[src/rtl/data_mem_access.sv]
`timescale 1ns/1ps
// -----------------------------------------------------------------------------
// data_mem_access
// Sequences one CPU load/store at a time onto a single-port word memory with a
// fixed read latency. Bad requests (misaligned or past the end of memory) are
// answered with a fault response and never reach the memory.
//
// Ports
//   Clock, Reset_N      : clock, asynchronous active-low reset
//   Req_Valid/Write     : request present / 1 = store, 0 = load
//   Req_Addr, Req_WData : byte address, store data
//   Req_Ready           : request can be accepted this cycle (IDLE only)
//   Rsp_Valid           : one-cycle completion pulse
//   Rsp_RData/Rsp_Fault : load result / access rejected (valid with Rsp_Valid)
//   Mem_Addr            : word address to memory
//   Mem_En_W/Mem_En_R   : memory write / read enable (one cycle each)
//   Mem_Data_W          : memory write data
//   Mem_Data_R          : memory read data, valid READ_LATENCY cycles after
//                         the read cycle begins
// -----------------------------------------------------------------------------
module data_mem_access #(
  parameter int unsigned MEM_WORDS    = 4096,
  parameter int unsigned READ_LATENCY = 1
) (
  input  logic        Clock,
  input  logic        Reset_N,
  input  logic        Req_Valid,
  input  logic        Req_Write,
  input  logic [31:0] Req_Addr,
  input  logic [31:0] Req_WData,
  output logic        Req_Ready,
  output logic        Rsp_Valid,
  output logic [31:0] Rsp_RData,
  output logic        Rsp_Fault,
  output logic [29:0] Mem_Addr,
  output logic        Mem_En_W,
  output logic        Mem_En_R,
  output logic [31:0] Mem_Data_W,
  input  logic [31:0] Mem_Data_R
);

  localparam int unsigned DATA_W  = 32;
  localparam int unsigned ADDR_W  = 32;
  localparam int unsigned WADDR_W = 30;
  localparam int unsigned CNT_W   = 2;

  // Latency clamped into the supported 1..3 range.
  localparam int unsigned LAT = (READ_LATENCY < 1) ? 1 :
                                (READ_LATENCY > 3) ? 3 : READ_LATENCY;
  // Cycles spent in WAIT between the read cycle and the capture edge.
  localparam int unsigned WAIT_CYCLES = LAT - 1;

  typedef enum logic [2:0] {
    IDLE  = 3'd0,
    WRITE = 3'd1,
    READ  = 3'd2,
    WAIT  = 3'd3,
    RESP  = 3'd4
  } state_e;

  state_e               state_q, state_d;
  logic                 ready_q, ready_d;
  logic                 rsp_valid_q, rsp_valid_d;
  logic                 rsp_fault_q, rsp_fault_d;
  logic [DATA_W-1:0]    rsp_rdata_q, rsp_rdata_d;
  logic [WADDR_W-1:0]   mem_addr_q, mem_addr_d;
  logic                 mem_en_w_q, mem_en_w_d;
  logic                 mem_en_r_q, mem_en_r_d;
  logic [DATA_W-1:0]    mem_data_w_q, mem_data_w_d;
  logic [CNT_W-1:0]     wait_cnt_q, wait_cnt_d;

  logic [WADDR_W-1:0]   req_word_c;
  logic                 req_misaligned_c;
  logic                 req_oob_c;
  logic                 req_fault_c;
  logic                 accept_c;

  // Request decode: word address and legality.
  assign req_word_c       = Req_Addr[ADDR_W-1:2];
  assign req_misaligned_c = |Req_Addr[1:0];
  assign req_oob_c        = ({2'b00, req_word_c} >= MEM_WORDS);
  assign req_fault_c      = req_misaligned_c | req_oob_c;
  assign accept_c         = Req_Valid & (state_q == IDLE);

  // Next-state and registered-output logic.
  always_comb begin
    state_d      = state_q;
    mem_addr_d   = mem_addr_q;
    mem_data_w_d = mem_data_w_q;
    rsp_rdata_d  = rsp_rdata_q;
    rsp_fault_d  = 1'b0;
    wait_cnt_d   = wait_cnt_q;

    case (state_q)
      IDLE: begin
        if (accept_c) begin
          if (req_fault_c) begin
            // Rejected: straight to the response, memory untouched.
            state_d     = RESP;
            rsp_fault_d = 1'b1;
            rsp_rdata_d = '0;
          end else if (Req_Write) begin
            state_d      = WRITE;
            mem_addr_d   = req_word_c;
            mem_data_w_d = Req_WData;
          end else begin
            state_d    = READ;
            mem_addr_d = req_word_c;
          end
        end
      end

      WRITE: begin
        state_d = RESP;
      end

      READ: begin
        if (WAIT_CYCLES == 0) begin
          // Single-cycle memory: data is valid during the read cycle.
          state_d     = RESP;
          rsp_rdata_d = Mem_Data_R;
        end else begin
          state_d    = WAIT;
          wait_cnt_d = CNT_W'(WAIT_CYCLES - 1);
        end
      end

      WAIT: begin
        if (wait_cnt_q == '0) begin
          state_d     = RESP;
          rsp_rdata_d = Mem_Data_R;
        end else begin
          wait_cnt_d = wait_cnt_q - CNT_W'(1);
        end
      end

      RESP: begin
        state_d = IDLE;
      end

      default: begin
        state_d = IDLE;
      end
    endcase

    // Strobes are registered copies of the state being entered.
    ready_d     = (state_d == IDLE);
    rsp_valid_d = (state_d == RESP);
    mem_en_w_d  = (state_d == WRITE);
    mem_en_r_d  = (state_d == READ);
  end

  // State and output registers.
  always_ff @(posedge Clock or negedge Reset_N) begin
    if (!Reset_N) begin
      state_q      <= IDLE;
      ready_q      <= 1'b1;
      rsp_valid_q  <= 1'b0;
      rsp_fault_q  <= 1'b0;
      rsp_rdata_q  <= '0;
      mem_addr_q   <= '0;
      mem_en_w_q   <= 1'b0;
      mem_en_r_q   <= 1'b0;
      mem_data_w_q <= '0;
      wait_cnt_q   <= '0;
    end else begin
      state_q      <= state_d;
      ready_q      <= ready_d;
      rsp_valid_q  <= rsp_valid_d;
      rsp_fault_q  <= rsp_fault_d;
      rsp_rdata_q  <= rsp_rdata_d;
      mem_addr_q   <= mem_addr_d;
      mem_en_w_q   <= mem_en_w_d;
      mem_en_r_q   <= mem_en_r_d;
      mem_data_w_q <= mem_data_w_d;
      wait_cnt_q   <= wait_cnt_d;
    end
  end

  assign Req_Ready  = ready_q;
  assign Rsp_Valid  = rsp_valid_q;
  assign Rsp_Fault  = rsp_fault_q;
  assign Rsp_RData  = rsp_rdata_q;
  assign Mem_Addr   = mem_addr_q;
  assign Mem_En_W   = mem_en_w_q;
  assign Mem_En_R   = mem_en_r_q;
  assign Mem_Data_W = mem_data_w_q;

endmodule

[config.mk]
export PLATFORM = asap7
export DESIGN_NAME = data_mem_access
export DESIGN_NICKNAME = d
export VERILOG_FILES = /design/src/rtl/data_mem_access.sv
export SDC_FILE = /design/constraint.sdc
export NUM_CORES = 1
export LEC_CHECK = 0
export BUFFER_PORTS_ARGS = -buffer_cell BUFx2_ASAP7_75t_R
export CAP_MARGIN = 20
export CORE_ASPECT_RATIO = 1.4
export CORE_MARGIN = 1.2
export CORE_UTILIZATION = 34
export CORNER = BC
export CTS_CLUSTER_SIZE = 20
export DETAILED_ROUTE_END_ITERATION = 7
export PLACE_DENSITY = 0.58
export SLEW_MARGIN = 5
export SYNTH_ARGS = -nofsm -noshare
export SYNTH_HDL_FRONTEND = slang
export SYNTH_SLANG_ARGS = --single-unit
[constraint.sdc]
# times in ps, capacitances in fF
create_clock -name Clock -period 260 [get_ports Clock]
set_input_delay 26 -clock Clock [delete_from_list [all_inputs] [get_ports Clock]]
set_output_delay 26 -clock Clock [all_outputs]
set_load 10 [all_outputs]
==> After elaboration in Yosys (flattened, before gate mapping) <==
Index checks and enable logic that the tools add are counted.
{ "totals": {"inputBits": 100, "elab_cells": 47, "register_bits": 104} }
{ "op_classes": {"addsub": 1, "n_lt_le_gt_ge": 1, "eq_ne": 9, "n_mux": 12, "n_bitwise": 4, "reduce_logical": 10} }
{ "ops": {"columns": ["op", "count"], "rows": [
  ["$mux 32", 3],
  ["$pmux 32 s3", 1],
  ["$ge 30x13->1 const B", 1],
  ["$eq 3x2->1 const B", 3],
  ["$mux 3", 3],
  ["$pmux 3 s3", 1],
  ["$reduce_and 4->1", 2],
  ["$eq 3x1->1 const B", 2],
  ["$logic_not 3->1", 2],
  ["$ne 2x2->1 const B", 3],
  ["$reduce_or 2->1", 2],
  ["$eq 3x3->1 const B", 1],
  ["$mux 1", 3],
  ["$reduce_and 3->1", 1],
  ["$reduce_bool 3->1", 1],
  ["$logic_not 2->1", 1],
  ["$mux 2", 1],
  ["$not 1->1", 2],
  ["$reduce_and 2->1", 1],
  ["$sub 2x1->2 const B", 1],
  ["$and 1x1->1", 1],
  ["$or 1x1->1", 1]
]} }

==> Logic depth before layout (Yosys ltp) <==
Gate-level depths: netlist (run 1).
{ "depth": {"word_depth": 6, "ltp_mapped": 6} }

==> Worst setup path after synthesis (run 1) <==
Ideal clock, no wire load.
{ "synth_path": {"path_kind": "flip-flop to flip-flop", "from": "reg Rsp_Valid (netlist name)", "to": "reg mem_data_w_q[10], in the netlist Mem_Data_W[10]", "path_slack_ps": 74.5, "path_stages_with_launch": 7, "required_ps": 245.4, "arrival_ps": 170.9, "synth_period_minus_slack_ps": 185.5, "cell_sequence": "DFFASRHQNx1 > NAND2x1 > OR5x1 > BUFx2 > BUFx3 > OAI21x1 > OA21x2"} }
{ "synth_rtl": {"columns": ["item", "line", "text"], "rows": [
  ["end signal, assigned", "175", "mem_data_w_q <= mem_data_w_d;"],
  ["end, declared", "69", "logic [DATA_W-1:0] mem_data_w_q, mem_data_w_d;"]
]} }

==> metrics.md, run 1 <==
| Metric | Value |
|---|---|
| GRT Overall Usage | `approximately 7.4%` |
| Cell taking the most area after synthesis | `DFFASRHQNx1` |
| Flop2flop setup slack | `55 ps` |
| M3 wire length | `814 um` |
| Die W | `14.2 um` |
| VDD IR max | `2740 uV` |
| Rows | `60` |
| Asr flop ratio synth | `100%` |
| Final max-slew violation count | `0` |
| Crit path buf inv count | `1` |
| Wirelength, routed | `1600 um` |
| Cells along the critical path | `NAND2x1 -> OR5x1 -> BUFx6f -> OAI21x1 -> OA21x2` |
| Library cells used by synthesis | `21` |
| Power per Cell Area | `~8600 nW/um^2` |
| Cells after Synth | `431` |
| Top-count cell post-synth | `INVx1` |
| Die area | `268 um^2` |
| TritonCTS Buffers | `9` |
| DR vias/cell | `roughly 5.6` |
| Final TNS setup | `0 ps` |
| Least-Margin Pin Slew | `between 100 and 150 ps` |
| Fin Clk Skew | `approximately 3.1 ps` |
| CP arrival | `240 ps` |
| Die Y | `18.9 um` |
| Vias in the first global route | `roughly 5500` |
| Hpwl dp | `around 1200 um` |
| Final Hold Fails | `0` |
| Largest net degree at the start of global routing | `54` |
| Port Buffer Count | `between 150 and 200` |
| P&R area growth vs syn | `47.1%` |
| RSZ-0062 raised after global routing | `false` |
| Post-synth top cells | `INVx1, DFFASRHQNx1, OA21x2, NAND2x1, OAI21x1` |
| Compound-Gate Fraction of Synth Area | `about a fifth` |
| Largest family of logic cells by synthesized area | `compound AO/OA/AOI/OAI gates` |
| Fmax | `approximately 5 GHz` |
| Mapped Avg Cell Area | `0.153 um^2` |
| Synth top area share | `around three fifths` |
| Crit-path max cell delay | `64 ps` |
| Largest cells by area after synthesis | `DFFASRHQNx1, OA21x2, INVx1` |
| CP endpoint kind | `register` |
| Sink Count | `just over 100` |
| FILL cells | `slightly below 1000` |
| Initial Util | `34.8%` |
| RR Endpoint | `Mem_Data_W[14]$_DFFE_PN0P_` |
| Launch point of the worst reg-to-reg path | `Rsp_Valid$_DFF_PN0_` |
| Setup CP Type | `reg -> reg` |
| Cell Area, Synth | `roughly 66 um^2` |
| First-pass GRT wire length | `~2600 um` |
| CP Data Required Time | `295 ps` |
| Top Layer Used | `M5` |
| Startpoint types | `register` |
| Crit-path leading delay family | `flip-flops` |
| Min-Delay Path Class | `in -> async` |
| TritonCTS clock tree | `done` |
| Fin crit period | `205 ps` |
| Fraction of layout cells with a size suffix above 1 | `slightly above 50%` |
| DRC violation total after the first TritonRoute iteration | `~110` |
| Synth warnings | `1` |
| Adder-cell share of the synthesized area | `0%` |
| Relative slew slack | `about two thirds` |
| Simple-Gate Fraction of Synth Area | `roughly 11%` |
| Clk pin slew, worst setup/hold paths | `around 23 ps` |
| CP max FO | `32` |
| Hold Buf Count CTS | `101` |
| Drt pass-1 iters | `2` |
| Setup Fix Bufs, Post-CTS | `0` |
| Final net count | `around 930` |
| Sequential cell area fraction in the yosys report | `around three fifths` |
| CTS Root Buffer Type | `BUFx4` |
| Core area | `190 um^2` |
| I/O pins | `roughly 200` |
| Core Util, Final | `51.2%` |
| # setup viols final | `0` |
| Status | `completed` |
| DR WL M4 | `approximately 150 um` |
| Antenna-violating nets left | `0` |
| Yosys reg bits | `between 100 and 150` |
| Per-cell routed wire length | `between 1.5 and 2 um` |
| CP max stage cell | `DFFASRHQNx1` |
| Final period util | `approximately four fifths` |
| XOR/XNOR Fraction of Synth Area | `0.243%` |
| Top FF cell, synth | `DFFASRHQNx1` |
| WL M2 | `521 um` |
| Number of diodes | `0` |
| Max cap viols | `0` |
| H-tree depth | `3` |
| Post_cts resized | `0` |
| Congestion Overflow GR | `0` |
| Reg2Reg Depth | `5` |
| # DRC | `0` |
| Deepest clock path buffer count | `2` |
| Gpl congestion | `approximately 0.54` |
| Clock Latency Late Sink | `roughly 49 ps` |
| P_leak | `slightly above 50 nW` |
| Routed vias | `approximately 5300` |
==> worst max-delay path by stage <==
| stage | from | to | slack (ps) | cells after the start |
|---|---|---|---|---|
| floorplan | Rsp_Valid$_DFF_PN0_ | Mem_Data_W[10]$_DFFE_PN0P_ | 74 | 6 |
| global placement | Req_Addr[14] | Mem_Data_W[18]$_DFFE_PN0P_ | 56 | 6 |
| detailed placement | Req_Addr[14] | Mem_Data_W[10]$_DFFE_PN0P_ | 55 | 6 |
| CTS | Rsp_Valid$_DFF_PN0_ | Mem_Data_W[15]$_DFFE_PN0P_ | 61 | 5 |
| global route | Rsp_Valid$_DFF_PN0_ | Mem_Data_W[14]$_DFFE_PN0P_ | 49 | 5 |
| finish | Rsp_Valid$_DFF_PN0_ | Mem_Data_W[14]$_DFFE_PN0P_ | 55 | 5 |
==> state kept, by name, summed over array words and instances, names as in the netlist <==
register    count
Mem_Addr       30
Req_Ready       1
Mem_Data_W     32
wait_cnt_q      2
Rsp_Fault       1
Mem_En_W        1
Mem_En_R        1
Rsp_Valid       1
Rsp_RData      32
state_q         2
==> kinds of logic (layout without fill, tap and decap cells) <==
family | after synthesis | in the layout
compound gates | 115 | 115
xor+xnor | 1 | 1
buf+inv | 130 | 431
flops | 103 | 103
other cells | 1 | 103
simple gates | 81 | 81
==> area by class of cell <==
| cell class | count | area (um^2) | area share [%] |
|---|---|---|---|
| inverters | 104 | 4.55 | 4.68 |
| multi-input cells | 197 | 20.3 | 20.9 |
| tie cells | 103 | 4.51 | 4.64 |
| flip-flops and latches | 103 | 39.0 | 40.2 |
| repair buffers | 311 | 23.2 | 23.8 |
| clock buffers | 12 | 1.30 | 1.34 |
| clock inverters | 4 | 0.831 | 0.855 |
| well taps | 120 | 3.50 | 3.60 |
==> placed cells by master (no fill, tap or decap), types with 3 or more instances in the layout <==
cell,count
BUFx6f,6
OA211x2,32
OR3x1,13
OAI21x1,34
BUFx2,304
INVx1,104
AND2x2,18
OR4x1,7
BUFx3,3
DFFASRHQNx1,103
AO21x1,3
BUFx4,9
NAND2x1,35
NOR2x1,3
TIEHIx1,103
OA21x2,45
==> tightest hold or removal path, cell delays in order <==
cell	delay [ps]
BUFx2	10
BUFx2	15
BUFx6f	25
==> metal layers <==
layer | global-route usage (%) | vias to the layer above
M3 | 15.9 | 316
M2 | 14.2 | 2854
M6 | 0 | 0
M1 | - | 2039
M7 | 0 | -
M4 | 2.70 | 112
M5 | 3.36 | 0
==> stage by stage <==
stage / instance area (um^2) / power (mW) / setup WS, ps / std cells / hold slack [ps]
finish: 97.2 / 0.832 / 55.0 / 954 / 0.962
global route: 97.2 / 0.863 / 48.5 / 954 / 0.0981
floorplan: 70.5 / 0.421 / 74.5 / 533 / 0.208
CTS: 97.0 / 0.840 / 60.8 / 951 / 0.000597
global placement: 87.5 / 0.472 / 55.9 / 834 / 30.9
detailed placement: 87.5 / 0.472 / 54.9 / 834 / 30.4
==> where the power goes <==
| part | switching, mW | total, mW | leakage (nW) | internal (mW) |
|---|---|---|---|---|
| clock network | 0.206 | 0.338 | 1.33 | 0.132 |
| logic | 0.0547 | 0.111 | 39.1 | 0.0562 |
| registers | 0.00132 | 0.383 | 11.3 | 0.382 |
| total | 0.262 | 0.832 | 51.7 | 0.570 |
Power figures use the tool's default switching activity.
==> run 2: changes to the inputs <==
==> constraint.sdc (replaced) <==
# times in ps, capacitances in fF
create_clock -name Clock -period 210 [get_ports Clock]
set_input_delay 21 -clock Clock [delete_from_list [all_inputs] [get_ports Clock]]
set_output_delay 21 -clock Clock [all_outputs]
set_load 10 [all_outputs]
==> metrics.md, run 2 (same netlist as run 1, synthesis figures left out) <==
| Metric | Value |
|---|---|
| Internal Power | `722 uW` |
| P_sw | `around 320 uW` |
| Clock share of power | `between 30% and 40%` |
| Clock Latency Late Sink | `a little under 50 ps` |
| Clk pin slew, worst setup/hold paths | `around 23 ps` |
| First-pass GRT wire length | `2680 um` |
| GRT Overall Usage | `about 7.7%` |
| Core Util, Final | `a little over half` |
| Wirelength, routed | `~1700 um` |
| Sequential power share | `between 40 and 50%` |
| VDD IR max | `3730 uV` |
| P_leak | `55.0 nW` |
| Hpwl dp | `approximately 1300 um` |
| Crit path buf inv count | `1` |
| WP depth | `5` |
| Crit-path max cell delay | `between 50 and 60 ps` |
| Final max-slew violation count | `0` |
| Die area | `approximately 270 um^2` |
| Routed vias | `between 5000 and 6000` |
| Die Y | `18.9 um` |
| P&R area growth vs syn | `51.7%` |
| Initial Util | `34.8%` |
| Final TNS setup | `0 ps` |
| Largest net degree at the start of global routing | `40` |
| Final net count | `around 970` |
| Post_cts resized | `0` |
| Fmax | `between 5 and 6 GHz` |
| Status | `completed` |
| I/O pins | `199` |
| Die W | `about 14 um` |
| Max cap viols | `0` |
| TritonCTS Buffers | `9` |
| Fin Clk Skew | `~3 ps` |
| Reg2Reg Depth | `5` |
| Rows | `60` |
| CP arrival | `around 230 ps` |
| RSZ-0062 raised after global routing | `false` |
| Hold Crit Depth | `3` |
| Core area | `around 190 um^2` |
| Vias in the first global route | `5635` |
| CP max stage cell | `DFFASRHQNx1` |
| CP endpoint kind | `register` |
| Antenna-violating nets left | `0` |
| Final period util | `roughly nine tenths` |
| Crit-path leading delay family | `compound AO/OA/AOI/OAI gates` |
| Commonest non-fill, non-tap cell in the layout | `BUFx2` |
| Min-Delay Path Class | `in -> reg` |
| Setup CP Type | `reg -> reg` |
| Deepest clock path buffer count | `2` |
| Fin crit period | `186 ps` |
| Sink Count | `103` |
| Gpl congestion | `around 0.54` |
| DRC violation total after the first TritonRoute iteration | `roughly 130` |
| Port Buffer Count | `just under 200` |
| # DRC | `0` |
| Cells along the critical path | `AO21x1 -> NAND3x2 -> BUFx3 -> NAND2x1 -> OA211x2` |
| Gate power share | `14.7%` |
| Number of diodes | `0` |
| Power per Cell Area | `10400 nW/um^2` |
| Congestion Overflow GR | `0` |
| Relative slew slack | `between 70% and 80%` |
| # setup viols final | `0` |
| Fraction of layout cells with a size suffix above 1 | `between 50% and 60%` |
| Commonest non-fill, non-tap cells in the layout | `BUFx2, INVx1, DFFASRHQNx1, TIEHIx1, OA21x2` |
| H-tree depth | `3` |
| TritonCTS clock tree | `done` |
| CP max FO | `14` |
| Least-Margin Pin Slew | `roughly 95 ps` |
| Drt pass-1 iters | `3` |
| CP Data Required Time | `approximately 250 ps` |
| CTS Root Buffer Type | `BUFx4` |
| DR vias/cell | `5.52` |
| Flop2flop setup slack | `between 20 and 25 ps` |
| Final Hold Fails | `0` |
| Per-cell routed wire length | `1.67 um` |
| Switching share of power | `just over 30%` |
| Startpoint types | `register` |
[run 2: worst register-to-register path: stages (launching register included)]
cell and delay (ps):
DFFASRHQNx1 52, AO21x1 28, NAND3x2 35, BUFx3 32, NAND2x1 8, OA211x2 26
[run 2: repair_timing]
item                      CTS  global route
setup buffers               0             0
hold endpoints to repair   88             6
hold buffers              133             6
[run 2: area by class of cell]
| cell class | count | area (um^2) |
|---|---|---|
| fill | 1012 | 89.6 |
| sequential | 103 | 39.0 |
| timing repair buffer | 356 | 26.7 |
| multi-input combinational | 197 | 20.3 |
| inverter | 104 | 4.55 |
| tie | 103 | 4.51 |
| tap | 120 | 3.50 |
| clock buffer | 11 | 1.33 |
| clock inverter | 4 | 0.350 |
[run 2: final timing paths]
| kind | start | endpoint |
|---|---|---|
| worst max-delay path | wait_cnt_q[0]$_DFFE_PN0P_ | Rsp_RData[29]$_DFFE_PN0P_ |
| worst min-delay path | Mem_Data_R[18] | Rsp_RData[18]$_DFFE_PN0P_ |
| worst max register to register | wait_cnt_q[0]$_DFFE_PN0P_ | Rsp_RData[29]$_DFFE_PN0P_ |
| worst min register to register | wait_cnt_q[1]$_DFFE_PN0P_ | wait_cnt_q[1]$_DFFE_PN0P_ |
| max in group asynchronous | Reset_N | Mem_En_R$_DFF_PN0_ |
| min in group asynchronous | Reset_N | Rsp_RData[4]$_DFFE_PN0P_ |
[run 2: layer usage]
layer	global-route usage [%]	wire length, um	up-vias
M4	2.37	138	110
M1	-	-	2128
M5	3.60	113	0
M3	15.7	826	328
M6	0	0	0
M2	15.8	584	2942
M7	0	0	-
[run 2: metrics by stage]
stage	total power, mW	setup WS, ps	cell area, um^2	instances	hold slack [ps]
after floorplan	0.522	24.5	70.5	533	-4.79
after global routing	1.08	19.2	100	998	0.124
final	1.04	24.4	100	998	2.13
after CTS	1.05	25.9	99.8	992	0.0301
after global placement	0.585	25.4	88.5	844	26.0
after detailed placement	0.586	23.6	88.5	844	25.9
[run 2: power by group through the flow]
stage / clock [mW] / combinational (mW) / sequential, mW
5_1_grt: 0.445 / 0.162 / 0.473
3_5_place_dp: 0 / 0.0964 / 0.489
6_report: 0.416 / 0.153 / 0.473
3_3_place_gp: 0 / 0.0959 / 0.489
4_1_cts: 0.424 / 0.150 / 0.473
2_1_floorplan: 0 / 0.0315 / 0.490
